File: src/rtl/pwm_demod_pkg.sv
// ============================================================================
// Module      : pwm_demod_pkg
// Description : Shared FSM state type, output width and result-shift helper
//               for the PWM demodulator.
// Revision    : 1.0 - initial release
// ============================================================================
`default_nettype none

package pwm_demod_pkg;

  localparam int OUT_W = 32;

  typedef enum logic [1:0] {
    IDLE  = 2'd0,
    ALIGN = 2'd1,
    ACCUM = 2'd2
  } state_t;

  // Left shift that places a FRAME_BITS+AVG_LOG2 wide count at the top of OUT_W.
  function automatic int result_shift(input int frame_bits, input int avg_log2);
    return OUT_W - frame_bits - avg_log2;
  endfunction

endpackage

`default_nettype wire

File: src/rtl/bit_sync.sv
// ============================================================================
// Module      : bit_sync
// Description : Two-flop synchronizer for a single asynchronous bit,
//               asynchronous active-low reset to 0.
// Revision    : 1.0 - initial release
// ============================================================================
`default_nettype none

module bit_sync (
  input  logic clk,
  input  logic rst,
  input  logic d,
  output logic q
);

  logic [1:0] r_meta;

  always_ff @(posedge clk or negedge rst) begin
    if (!rst) begin
      r_meta <= 2'b00;
    end else begin
      r_meta <= {r_meta[0], d};
    end
  end

  assign q = r_meta[1];

endmodule

`default_nettype wire

File: src/rtl/pwm_demod.sv
// ============================================================================
// Module      : pwm_demod
// Description : Integrates PWM high time over 2^AVG_LOG2 frames and reports
//               the reconstructed 32-bit target value. Optional 3-sample
//               majority glitch filter via PWM_DEMOD_GLITCH_FILT_EN.
// Revision    : 1.0 - initial release
// ============================================================================
`default_nettype none

module pwm_demod
  import pwm_demod_pkg::*;
#(
  parameter int FRAME_BITS = 16,
  parameter int AVG_LOG2   = 4
) (
  input  logic             clk,
  input  logic             rst,
  input  logic             pwm_in,
  input  logic             enable,
  output logic [OUT_W-1:0] result,
  output logic             result_valid,
  output logic             busy,
  output logic             sat
);

  localparam int CNT_W = FRAME_BITS + AVG_LOG2;
  localparam int SHIFT = result_shift(FRAME_BITS, AVG_LOG2);

  state_t              r_state;
  state_t              w_state_nxt;
  logic [CNT_W-1:0]    r_win;
  logic [CNT_W-1:0]    r_high;
  logic [FRAME_BITS-1:0] r_timeout;
  logic [OUT_W-1:0]    r_result;
  logic                r_result_valid;
  logic                r_sat;
  logic                r_sample_d;
  logic                w_sync;
  logic                w_sample;
  logic                w_rise;
  logic                w_close;
  logic [CNT_W:0]      w_sum;
  logic [CNT_W-1:0]    w_final;

  bit_sync u_sync (
    .clk (clk),
    .rst (rst),
    .d   (pwm_in),
    .q   (w_sync)
  );

`ifdef PWM_DEMOD_GLITCH_FILT_EN
  logic [1:0] r_hist;

  always_ff @(posedge clk or negedge rst) begin
    if (!rst) begin
      r_hist <= 2'b00;
    end else begin
      r_hist <= {r_hist[0], w_sync};
    end
  end

  // Majority of the current and two previous synchronized samples.
  assign w_sample = (w_sync & r_hist[0]) | (w_sync & r_hist[1]) | (r_hist[0] & r_hist[1]);
`else
  assign w_sample = w_sync;
`endif

  always_ff @(posedge clk or negedge rst) begin
    if (!rst) begin
      r_sample_d <= 1'b0;
    end else begin
      r_sample_d <= w_sample;
    end
  end

  assign w_rise = w_sample & ~r_sample_d;

  // Only an all-high window can carry into the extra bit; clamp it to W-1.
  assign w_sum   = {1'b0, r_high} + {{CNT_W{1'b0}}, w_sample};
  assign w_final = w_sum[CNT_W] ? {CNT_W{1'b1}} : w_sum[CNT_W-1:0];

  always_ff @(posedge clk or negedge rst) begin
    if (!rst) begin
      r_state <= IDLE;
    end else begin
      r_state <= w_state_nxt;
    end
  end

  always_comb begin
    w_state_nxt = r_state;
    w_close     = 1'b0;
    case (r_state)
      IDLE: begin
        if (enable) w_state_nxt = ALIGN;
      end
      ALIGN: begin
        if (!enable) begin
          w_state_nxt = IDLE;
        end else if (w_rise || (r_timeout == {FRAME_BITS{1'b1}})) begin
          w_state_nxt = ACCUM;
        end
      end
      ACCUM: begin
        if (!enable) begin
          w_state_nxt = IDLE;
        end else begin
          w_close = (r_win == {CNT_W{1'b1}});
        end
      end
      default: w_state_nxt = IDLE;
    endcase
  end

  always_ff @(posedge clk or negedge rst) begin
    if (!rst) begin
      r_win          <= '0;
      r_high         <= '0;
      r_timeout      <= '0;
      r_result       <= '0;
      r_result_valid <= 1'b0;
      r_sat          <= 1'b0;
    end else begin
      r_result_valid <= 1'b0;
      if (!enable) begin
        // Aborting discards the partial window; result keeps its old value.
        r_win     <= '0;
        r_high    <= '0;
        r_timeout <= '0;
        r_sat     <= 1'b0;
      end else begin
        case (r_state)
          ALIGN: begin
            r_win  <= '0;
            r_high <= '0;
            if (w_state_nxt == ACCUM) begin
              r_timeout <= '0;
            end else begin
              r_timeout <= r_timeout + 1'b1;
            end
          end
          ACCUM: begin
            if (w_close) begin
              r_result       <= OUT_W'(w_final) << SHIFT;
              r_result_valid <= 1'b1;
              r_sat          <= r_sat | w_sum[CNT_W];
              r_win          <= '0;
              r_high         <= '0;
            end else begin
              r_win  <= r_win + 1'b1;
              r_high <= w_sum[CNT_W-1:0];
            end
          end
          default: begin
            r_win     <= '0;
            r_high    <= '0;
            r_timeout <= '0;
          end
        endcase
      end
    end
  end

  assign result       = r_result;
  assign result_valid = r_result_valid;
  assign sat          = r_sat;
  assign busy         = (r_state != IDLE);

endmodule

`default_nettype wire

File: config.mk
export PLATFORM = ihp-sg13g2
export DESIGN_NAME = pwm_demod
export DESIGN_NICKNAME = d
export VERILOG_FILES = /design/src/rtl/pwm_demod_pkg.sv /design/src/rtl/bit_sync.sv /design/src/rtl/pwm_demod.sv
export SDC_FILE = /design/constraint.sdc
export NUM_CORES = 1
export LEC_CHECK = 0
export BUFFER_PORTS_ARGS = -buffer_cell sg13g2_buf_2
export CAP_MARGIN = 20
export CORE_MARGIN = 22
export CORE_UTILIZATION = 55
export CTS_BUF_LIST = sg13g2_buf_4
export DETAILED_ROUTE_END_ITERATION = 10
export PLACE_DENSITY = 0.78
export RECOVER_POWER = 25
export SYNTH_ARGS = -nofsm -noshare
export SYNTH_HDL_FRONTEND = slang
export SYNTH_SLANG_ARGS = --single-unit
File: constraint.sdc
create_clock -name clk -period 3.5 [get_ports clk]
set_input_delay 0.175 -clock clk [delete_from_list [all_inputs] [get_ports clk]]
set_output_delay 0.175 -clock clk [all_outputs]
set_load 0.005 [all_outputs]
After elaboration in Yosys (flattened, before gate mapping)
Cells that the tools add are included.
{ "totals": {"ff_bits": 83, "inputBits": 4, "output_inout_bits": 35, "word_cells": 51} }
{ "classes": {"addsub": 3, "n_eq_ne": 8, "muxes": 23, "bitwise": 3, "reduce_logical": 5} }
{ "op_table": {"columns": ["operator", "count"], "rows": [
  ["two-way mux 20 bit", 7],
  ["two-way mux 16 bit", 2],
  ["one-hot mux 16 bit (2 select lines)", 1],
  ["adder 20 x 1 -> 21 bit", 1],
  ["adder 20 x 1 -> 20 bit, second input constant", 1],
  ["== test 20 bit, second input constant", 1],
  ["adder 16 x 1 -> 16 bit, second input constant", 1],
  ["== test 16 bit, second input constant", 1],
  ["two-way mux 1 bit", 8],
  ["two-way mux 2 bit", 4],
  ["one-hot mux 2 bit (3 select lines)", 1],
  ["== test 2 bit, second input constant", 2],
  ["inequality test 2 x 1 -> 1 bit, second input constant", 2],
  ["AND reduction 3 bit", 1],
  ["== test 2 x 1 -> 1 bit, second input constant", 1],
  ["logical NOT 2 bit", 1],
  ["inequality test 2 bit, second input constant", 1],
  ["AND reduction 2 bit", 1],
  ["nonzero test 2 bit", 1],
  ["AND 1 bit", 1],
  ["logical OR 1 bit", 1],
  ["NOT 1 bit", 1],
  ["bitwise OR 1 bit", 1]
]} }

Logic depth before layout (Yosys ltp)
Gate-level depths: netlist of run 1.
{ "depth": {"word_depth": 10, "ltp_mapped": 8, "depth_no_buf": 5} }

By module
A second synthesis of run 1 with hierarchy kept.
{ "unflattened": {"cells_unflattened": 381, "area_unflattened_um2": 7001.3} }
{ "by_module_without_submodules": {"columns": ["mod", "n_inst", "cells_per_inst", "area_per_inst_um2", "seq_area_each_um2"], "rows": [
  ["pwm_demod", 1, 379, 6903.3, 3968.1],
  ["bit_sync", 1, 2, 98.0, 98.0]
]} }

Worst setup path before layout of run 1
OpenSTA, ideal clock, no wires.
{ "synth_path": {"path_type": "register -> register", "from": "reg r_win[0]", "to": "reg r_result[26], in the netlist result[26]", "setup_ns": 0.126, "arrival_ns": 1.153, "required_ns": 3.374, "setup_slack_ns": 2.221, "path_stages_with_launch": 9, "path_buffers": 3, "synth_period_minus_slack_ns": 1.279, "cell_sequence": "dfrbpq_1 > and4_1 > buf_2 > and3_2 > and3_1 > buf_8 > nor2b_2 > buf_8 > a21oi_2"} }
{ "synth_between": {"elab_chain_len": 4} }
{ "synth_rtl": {"columns": ["item", "line_no", "source"], "rows": [
  ["from (decl)", "pwm_demod.sv:31", "logic [CNT_W-1:0] r_win;"],
  ["from (signal assigned)", "pwm_demod.sv:151", "r_win <= r_win + 1'b1;"],
  ["== test 20 bit", "pwm_demod.sv:109", "w_close = (r_win == {CNT_W{1'b1}});"],
  ["two-way mux 1 bit", "pwm_demod.sv:106", "if (!enable) begin"],
  ["two-way mux 1 bit", "pwm_demod.sv:94", "case (r_state)"],
  ["AND reduction 3 bit (no line)", null, null],
  ["to (signal assigned)", "pwm_demod.sv:145", "r_result <= OUT_W'(w_final) << SHIFT;"],
  ["to (decl)", "pwm_demod.sv:34", "logic [OUT_W-1:0] r_result;"]
]} }
Every way passes these cells.
A chain may end at the register's enable or synchronous reset.

Worst setup path in the final report of run 1
{ "layout_path": {"from": "reg r_win[0]", "to": "reg r_result[24], in the netlist result[24]"} }
Same word-level chain as after synthesis.

==> results.md, run 1 <==
* P_leak at 336 nW
* Worst path cell trace: and4_1 -> and3_2 -> and3_1 -> nor2b_2 -> buf_1 -> buf_1 -> a21oi_2
* Starting Density at 0.567
* Minimum clock period at 1.79 ns
* Multi-input gate area at 2680 um^2
* Row count at 29
* TritonCTS buffer count at 17
* N_diodes at 0
* Total setup buffers inserted after CTS at 0
* DR iter-0 viols at 98
* Area Overhead vs Synth at 8.77%
* R2r startpoint: r_win[0]
* DIE WIDTH at 157 um
* R2R setup slack at 1.71 ns
* Yosys warns at 1
* CP max stage delay at 0.27 ns
* DR WL Metal3 at 4.13 mm
* Seq/Total Area, Yosys at 0.580
* Most common cell after layout, fill and taps aside: dfrbpq_1
* Share of cells above drive strength 1 at 0.127
* Routed vias/inst at 5.91
* Yosys cell types at 30
* Port Buffers at 26
* Metal2 Routed Length at 5.87 mm
* Synth area leader: dfrbpq_1
* TritonCTS sink count at 83
* DR WL Metal4 at 138 um
* Reg2Reg Depth at 7
* Hold_sp: enable
* Setup tns final at 0 ns
* Slew HR at 0.845
* Failing checks: max-fanout violations
* Period utilisation layout at 0.512
* First-pass GRT wire length at 16.4 mm
* GP Congestion at 0.494
* Clock-pin slew on the worst setup and hold paths at 0.04 ns
* Vias in the first global route at 2705
* Crit. Startpoint: r_win[0]
* Worst setup EP type: flip-flop
* Die ar. at 24600 um^2
* Slew Limit Fails at 0
* Worst-Margin Slew at 0.389 ns
* Clk buf depth at 2
* Drt wl/cell at 22.7 um
* Post-Route WL at 10.2 mm
* CP top delay family: simple AND/OR/NAND/NOR gates
* Hold Path Sink: sat
* Clk_skew at 0.00592 ns
* DP Area at 7300 um^2
* Cell area after synthesis at 7010 um^2
* FF-to-FF End: result[24]
* Placed insts at 417
* Dominant cells by area after synthesis: dfrbpq_1 (58%), nor2_1 (7.8%), xor2_1 (7.2%)
* Worst Path Buf+Inv at 2
* Setup violations, final at 0
* RSZ-0062 raised after global routing: no
* Total congestion overflow at 0
* Final std cells w/o fill at 448
* Max VDD drop at 2.09 mV
* IO Count at 39
* Root Buffer: buf_4
* Nets at 441
* Cell repeated most along the worst path: buf_1
* Antenna Nets Post-Route at 0
* Core region area at 12400 um^2
* Clock latency on the worst-skew pair at 0.29 ns
* Die height at 157 um
* Max-cap violations at 0
* Drt drc at 0
* Synth top area share at 0.580
* Average cell area after synthesis at 18.5 um^2
* Hold path depth at 3
* H-tree lvl count at 4
* Most frequent cells in the layout: dfrbpq_1 (83), nor2_1 (75), xor2_1 (35)
* Largest net degree at the start of global routing at 17
* Outcome: finished, violations left
* Startpoint class of the critical path: flip-flop
* Seq cells post-synth at 83
* Tapcells at 0
* Initial antenna violation count at 0
* Post-route cell area at 7630 um^2
* Endpoints failing hold at 0
* Initial DRT Pass Iterations at 4
* Syn Inst Count at 379
* TritonCTS clock tree: built
* Crit Path Class: flip-flop to flip-flop
* Worst path arrival time at 1.95 ns
* Max-fanout violation count at 1
* FF/Latch Area at 4070 um^2
* Total Routing Usage GR at 0.0590
* Worst Path Required at 3.66 ns
* PD cells at 226 nW/um^2
* F_max at 558 MHz
* Critical Path Slowest Stage Cell: and4_1
* Fill cells at 600
* Max FO, Critical Path at 8
* Routed vias at 2648
* Hold WC Path Type: input pin to flip-flop
* DPL Wire Length at 7.79 mm
[area by class of cell]
| cell class | count | share of cell area |
|---|---|---|
| Clock buffer | 17 | 0.0323 |
| Timing Repair Buffer | 54 | 0.0585 |
| Multi-Input combinational cell | 263 | 0.351 |
| Inverter | 6 | 0.00428 |
| Sequential cell | 83 | 0.533 |
| Clock inverter | 13 | 0.00927 |
| Tie cell | 12 | 0.0114 |
[cells in the mapped netlist (all sizes together)]
master,n
nor2b,7
nor4,3
xor2,35
o21ai,9
nor2,76
a21o,2
and2,6
nand3,15
nor3,4
a21oi,22
tielo,1
a22oi,1
nand2,24
nand3b,2
inv,6
and4,11
or2,2
nand2b,5
dfrbpq,83
and3,5
xnor2,15
buf,26
nand4,19
[per-layer routing]
layer,share of wire,vias to the layer above,global-route usage
Metal2,0.58,1166,0.156
Metal5,0.0028,-,0
Metal1,-,1445,-
Metal4,0.014,5,0.00133
Metal3,0.41,32,0.0872
[metrics by stage]
step	worst slack [ns]	total power, W	hold slack [ns]	util
floorplan	2.22	0.00132	0.184	-
global placement	1.83	0.00134	0.184	0.590
detailed placement	1.74	0.00134	0.189	0.590
CTS	1.73	0.00174	0.0941	0.617
global route	1.58	0.00178	0.126	0.617
finish	1.71	0.00173	0.144	0.617
[state kept, by name (all words and copies together), names as in the netlist]
| name | count |
|---|---|
| r_sample_d | 1 |
| sat | 1 |
| u_sync.r_meta | 2 |
| r_state | 2 |
| r_timeout | 16 |
| r_win | 20 |
| r_high | 20 |
| result | 20 |
| result_valid | 1 |
[what timing repair did]
item                                   CTS  global route
endpoints found under the hold margin    1             0
resized for setup                        0             0
hold buffers                             1             0
[worst reg2reg max path, stage by stage, from the launching register on]
cell	delay (ns)
dfrbpq_1	0.23
and4_1	0.27
and3_2	0.22
and3_1	0.22
nor2b_2	0.18
buf_1	0.18
buf_1	0.27
a21oi_2	0.11
[worst max path at each step]
| stage | cells after the start | end | slack (ns) |
|---|---|---|---|
| finish | 7 | result[24] | 1.71 |
| global route | 7 | result[24] | 1.58 |
| CTS | 7 | result[24] | 1.73 |
| detailed placement | 7 | result[21] | 1.74 |
| global placement | 7 | result[22] | 1.83 |
| floorplan | 8 | result[26] | 2.22 |
[power by group]
| part | internal (W) | switching [W] | total [W] |
|---|---|---|---|
| Sequential | 0.00128 | 0.00000383 | 0.00129 |
| Combinational | 0.0000112 | 0.0000265 | 0.0000377 |
| Clock | 0.000188 | 0.000211 | 0.000400 |
| Total | 0.00148 | 0.000241 | 0.00173 |
[cells by family (layout without fill, tap and decap cells)]
family                 Yosys count  after routing  synth area share
other                            1             12           0.00103
XOR/XNOR                        50             50             0.103
flip-flops                      83             83             0.580
AND/OR/NAND/NOR                179            179             0.226
buffers and inverters           32             90            0.0372
AO/OA/AOI/OAI                   34             34            0.0530
Note: power is estimated with default switching activity, not from simulation.
==> run 2, diff against run 1 <==
- clock period: 3.5 -> 1.7 ns (I/O delays scaled with it)
==> run 2 against run 1 <==
Compared with the run above:
- setup slack worse by 1.6 ns
- largest cell class unchanged
- sequential power up 110%
- non-clock buffer count up 7
- critical endpoint unchanged
- final cell count up 1.6%
- global-route usage up 0.22 points
- fmax up 16%
- the flow still finishes with violations (max-fanout violations)
- register-to-register slack worse by 1.6 ns
- wire length up 3.0%
- core utilization up 0.43 points
==> results.md, run 2 (synthesis gave the netlist of run 1 again) <==
* Initial DRT Pass Iterations at 4
* DP Area at 7350 um^2
* Port Buffers at 26
* Total congestion overflow at 0
* Slew HR at 0.840
* Total power at 0.00356 W
* N_diodes at 0
* PD cells at 464 nW/um^2
* F_max at 647 MHz
* Drt wl/cell at 23.0 um
* Total setup buffers inserted after CTS at 0
* DPL Wire Length at 7.95 mm
* Crit Path Class: flip-flop to flip-flop
* Initial antenna violation count at 0
* Clk_skew at 0.00517 ns
* P_leak at 329 nW
* TritonCTS sink count at 83
* Slew Limit Fails at 0
* Critical Path Slowest Stage Cell: nor2b_2
* Setup tns final at 0 ns
* Routed vias/inst at 6.08
* Drt drc at 0
* Worst-Margin Slew at 0.401 ns
* Max FO, Critical Path at 8
* Worst setup EP type: flip-flop
* Root Buffer: buf_4
* Worst Path Required at 1.86 ns
* TritonCTS buffer count at 17
* Die ar. at 24600 um^2
* Minimum clock period at 1.55 ns
* Post-route cell area at 7680 um^2
* Most frequent cells in the layout: dfrbpq_1 (83), nor2_1 (75), xor2_1 (35)
* Final worst slack at 0.154 ns
* Clk buf depth at 2
* Clock-pin slew on the worst setup and hold paths at 0.05 ns
* Total Routing Usage GR at 0.0612
* Share of cells above drive strength 1 at 0.127
* Vias in the first global route at 2740
* Clock latency on the worst-skew pair at 0.29 ns
* Final std cells w/o fill at 455
* CP max stage delay at 0.27 ns
* Most common cell after layout, fill and taps aside: dfrbpq_1
* GP Congestion at 0.494
* Area Overhead vs Synth at 9.52%
* Outcome: finished, violations left
* Antenna Nets Post-Route at 0
* R2R setup slack at 0.15 ns
* Placed insts at 424
* Row count at 29
* H-tree lvl count at 4
* Routed vias at 2765
* DR iter-0 viols at 135
* First-pass GRT wire length at 16.8 mm
* Post-Route WL at 10.5 mm
* Max-fanout violation count at 1
* IO Count at 39
* Startpoint class of the critical path: flip-flop
* TritonCTS clock tree: built
* Endpoints failing hold at 0
* Worst path cell trace: and3_2 -> and4_1 -> and3_1 -> nor2b_2 -> buf_1 -> a21oi_2
* Hold WC Path Type: input pin to flip-flop
* Die height at 157 um
* DIE WIDTH at 157 um
* Max VDD drop at 6.45 mV
* Core region area at 12400 um^2
* Failing checks: max-fanout violations
* Worst path arrival time at 1.71 ns
* Setup WS pre-CTS at 0.181 ns
* Largest net degree at the start of global routing at 17
* Setup violations, final at 0
* Period utilisation layout at 0.909
* Max-cap violations at 0
* RSZ-0062 raised after global routing: no
* Tapcells at 0
* Nets at 448
* Starting Density at 0.567
==> run 2: routing by layer <==
| metal | vias up | wire length (um) | global-route usage |
|---|---|---|---|
| Metal3 | 41 | 4340 | 0.0912 |
| Metal2 | 1268 | 5940 | 0.162 |
| Metal5 | - | 0 | 0 |
| Metal4 | 0 | 200 | 0 |
| Metal1 | 1456 | - | - |
==> run 2: final cells by class <==
cell class,instances,area (um^2)
Fill cell,613,4680
Clock buffer,17,247
Clock inverter,13,70.8
Multi-Input combinational cell,263,2680
Tie cell,12,87.1
Timing Repair Buffer,61,499
Sequential cell,83,4070
Inverter,6,32.7
==> run 2: power breakdown <==
| part | switching (W) | total, W | internal (W) |
|---|---|---|---|
| sequential | 0.00000818 | 0.00265 | 0.00264 |
| clock | 0.000441 | 0.000829 | 0.000388 |
| combinational | 0.0000558 | 0.0000803 | 0.0000245 |
==> run 2: stage by stage <==
| stage | hold slack, ns | utilization |
|---|---|---|
| 3_3_place_gp | 0.176 | 0.595 |
| 6_report | 0.0623 | 0.621 |
| 3_5_place_dp | 0.178 | 0.595 |
| 5_1_grt | 0.0400 | 0.621 |
| 4_1_cts | 0.0225 | 0.622 |
| 2_1_floorplan | 0.117 | - |
==> run 2: worst max-delay path, delay by kind of cell, from the launching register on <==
| kind | cells | cell delay, ns |
|---|---|---|
| DFF | 1 | 0.22 |
| buffers and inverters | 1 | 0.22 |
| AOI/OAI and AO/OA | 1 | 0.10 |
| and+or+nand+nor | 4 | 0.88 |
==> run 2: final timing paths <==
path,from,endpoint,cells past startpoint
max,r_win[9],result[24],6
min,enable,sat,3
max reg2reg,r_win[9],result[24],6
min reg2reg,u_sync.r_meta[0],u_sync.r_meta[1],0
max in group asynchronous,rst,r_high[7],3
min in group asynchronous,rst,r_win[15],1
==> run 2: timing repair <==
action	in CTS	in global routing
endpoints found under the hold margin	1	0
hold buffers	1	0
resized for setup	0	0
==> run 3, diff against run 2 <==
- ABC_AREA: not set -> 1
==> run 3 against run 2 <==
Compared with the run above:
- the run ends with max-fanout violations, negative setup slack unresolved
- design area is 9.7% higher
- synthesized cell count is 11% higher
- setup slack worse by 0.46 ns
- register-to-register slack worse by 0.46 ns
- non-clock buffer count is 77 higher
- largest power group unchanged
- highest routed layer is now Metal5
==> results.md, run 3 <==
* N_diodes at 0
* Cell area after synthesis at 6800 um^2
* Post-route cell area at 8430 um^2
* Starting Density at 0.559
* Worst-Margin Slew at 0.406 ns
* Drt wl/cell at 21.1 um
* Die height at 155 um
* DR WL Metal3 at 4.44 mm
* Total power at 0.00361 W
* Failing checks: max-fanout violations, negative setup slack
* Worst Path Required at 1.88 ns
* Initial antenna violation count at 0
* Clk buf depth at 2
* Slew Limit Fails at 0
* Average cell area after synthesis at 16.2 um^2
* Total Routing Usage GR at 0.0727
* Area Overhead vs Synth at 23.9%
* TritonCTS clock tree: built
* Port Buffers at 26
* DIE WIDTH at 155 um
* Clock power share at 0.230
* DR iter-0 viols at 161
* Hold WC Path Type: flip-flop to flip-flop
* Tapcells at 0
* GP Congestion at 0.500
* Minimum clock period at 2.00 ns
* Yosys warns at 1
* Syn Inst Count at 419
* Max VDD drop at 3.13 mV
* Nets at 567
* Max-fanout violation count at 1
* Routed vias/inst at 5.45
* Clk_skew at 0.00693 ns
* Die ar. at 24100 um^2
* Row count at 29
* Endpoints failing hold at 0
* Initial DRT Pass Iterations at 4
* TritonCTS buffer count at 17
* Synth area leader: dfrbpq_1
* F_max at 499 MHz
* Combinational fraction of design power at 0.031
* RSZ-0062 raised after global routing: yes
* Startpoint class of the critical path: flip-flop
* Seq cells post-synth at 83
* Sw Ratio at 0.146
* Max-cap violations at 0
* Outcome: finished, violations left
* Vias in the first global route at 3223
* Synth cell count leaders: nand2_1 (104), dfrbpq_1 (83), nor2_1 (63)
* Setup tns final at -11.95 ns
* Antenna Nets Post-Route at 0
* Clock-pin slew on the worst setup and hold paths at 0.05 ns
* Most frequent cells in the layout: buf_1 (91), dfrbpq_1 (79), nand2_1 (71)
* PD cells at 428 nW/um^2
* Post-layout util at 0.693
* H-tree lvl count at 4
* Crit Path Class: flip-flop to flip-flop
* Period utilisation layout at 1.18
* Top-count cell post-synth: nand2_1
* Largest net degree at the start of global routing at 17
* Switching power at 0.000527 W
* Post-Route WL at 12.1 mm
* P_leak at 278 nW
* DPL Wire Length at 8.23 mm
* DP Area at 7540 um^2
* Core region area at 12200 um^2
* Routed vias at 3128
* Dominant synthesized flop cell: dfrbpq_1
* Sequential power share at 0.739
* Max FO, Critical Path at 8
* Setup violations, final at 44
* TritonCTS sink count at 83
* Int Pwr at 0.00308 W
* Yosys cell types at 22
* Dominant cells by area after synthesis: dfrbpq_1 (60%), nand2_1 (11%), nor2_1 (6.7%)
* Top sig layer: Metal5
* Worst path arrival time at 2.18 ns
* Worst setup EP type: flip-flop
* Root Buffer: buf_4
* Final worst slack at -0.303 ns
* DR WL Metal4 at 742 um
* Metal2 Routed Length at 6.93 mm
* Clock latency on the worst-skew pair at 0.29 ns
* Slew HR at 0.838
* Drt drc at 0
* IO Count at 39
* Total congestion overflow at 0
* Synth top area share at 0.598
* Most common cell after layout, fill and taps aside: buf_1
* Seq/Total Area, Yosys at 0.598
* Share of cells above drive strength 1 at 0.218
* First-pass GRT wire length at 19.5 mm
==> run 3: changes by cell type in the layout (fill, tap and decap cells not counted), sizes merged, moves of 11 or more <==
cell | previous run | this run
inv | 19 | 56
and4 | 11 | 0
nand2 | 24 | 108
a21oi | 22 | 5
nand4 | 19 | 4
nor3 | 4 | 41
xor2 | 35 | 0
buf | 77 | 153
nor2 | 76 | 63
==> run 3: critical path: stages, from the launching register on <==
cell,delay (ns)
dfrbpq_2,0.20
nand3_1,0.14
nor2b_2,0.11
nand2_2,0.09
nor2b_2,0.06
nand3_1,0.11
nor2b_2,0.08
nand2_2,0.06
nor2b_2,0.06
nand3_1,0.12
nor3_2,0.14
nand2_2,0.07
nor2b_2,0.06
nand3_1,0.09
buf_1,0.09
nor3_2,0.10
buf_8,0.12
buf_8,0.09
nand2_1,0.06
nand2_1,0.03
==> run 3: cell families (layout without fill, tap and decap cells) <==
kind of cell | count (synthesis) | in the layout | share of synthesized area
simple gates | 242 | 242 | 0.290
flops | 83 | 83 | 0.598
buf+inv | 67 | 211 | 0.0649
xor+xnor | 14 | 14 | 0.0299
compound gates | 12 | 12 | 0.0163
other cells | 1 | 12 | 0.00107
==> run 3: routing by layer <==
| layer | global-route usage | up-vias |
|---|---|---|
| Metal5 | 0 | - |
| Metal4 | 0.00614 | 2 |
| Metal3 | 0.0956 | 97 |
| Metal2 | 0.203 | 1386 |
| Metal1 | - | 1643 |
==> run 3: power by group through the flow <==
| stage | Combinational (W) | Sequential [W] | Clock, W |
|---|---|---|---|
| 5_1_grt | 0.000123 | 0.00266 | 0.000924 |
| 3_5_place_dp | 0.0000990 | 0.00270 | 0 |
| 6_report | 0.000111 | 0.00267 | 0.000832 |
| 4_1_cts | 0.000103 | 0.00267 | 0.000851 |
| 2_1_floorplan | 0.0000461 | 0.00270 | 0 |
| 3_3_place_gp | 0.0000934 | 0.00270 | 0 |
==> run 3: area by class of cell <==
class / count / area, um^2
clock buffer: 17 / 247
clock inverter: 13 / 70.8
fill: 571 / 3730
inverter: 43 / 240
multi-input combinational: 268 / 2450
sequential: 83 / 4070
tie: 12 / 87.1
timing repair buffer: 138 / 1260
==> run 3: timing repair <==
item | CTS | global route
gates resized for setup | 6 | 54
pin swaps | 6 | 5
setup endpoints to repair | 58 | 71
setup buffers | 53 | 7
endpoints found under the hold margin | 2 | 0
hold buffers | 2 | 0
==> run 3: final timing paths <==
kind,to,slack [ns],cells past startpoint,start
setup reg to reg,result[13],-0.30,19,r_win[0]
setup / recovery,result[13],-0.30,19,r_win[0]
hold / removal,u_sync.r_meta[1],0.21,0,u_sync.r_meta[0]
min in group asynchronous,result[31],0.25,2,rst
hold reg to reg,u_sync.r_meta[1],0.21,0,u_sync.r_meta[0]
max in group asynchronous,sat,1.13,3,rst
==> run 3: per-stage QoR <==
step | std cells | hold slack, ns | setup WS, ns
after floorplan | 430 | 0.117 | -0.214
after global placement | 511 | 0.176 | -0.161
after detailed placement | 511 | 0.179 | -0.228
after CTS | 594 | 0.181 | -0.146
after global routing | 574 | 0.218 | -0.467
final | 574 | 0.210 | -0.303
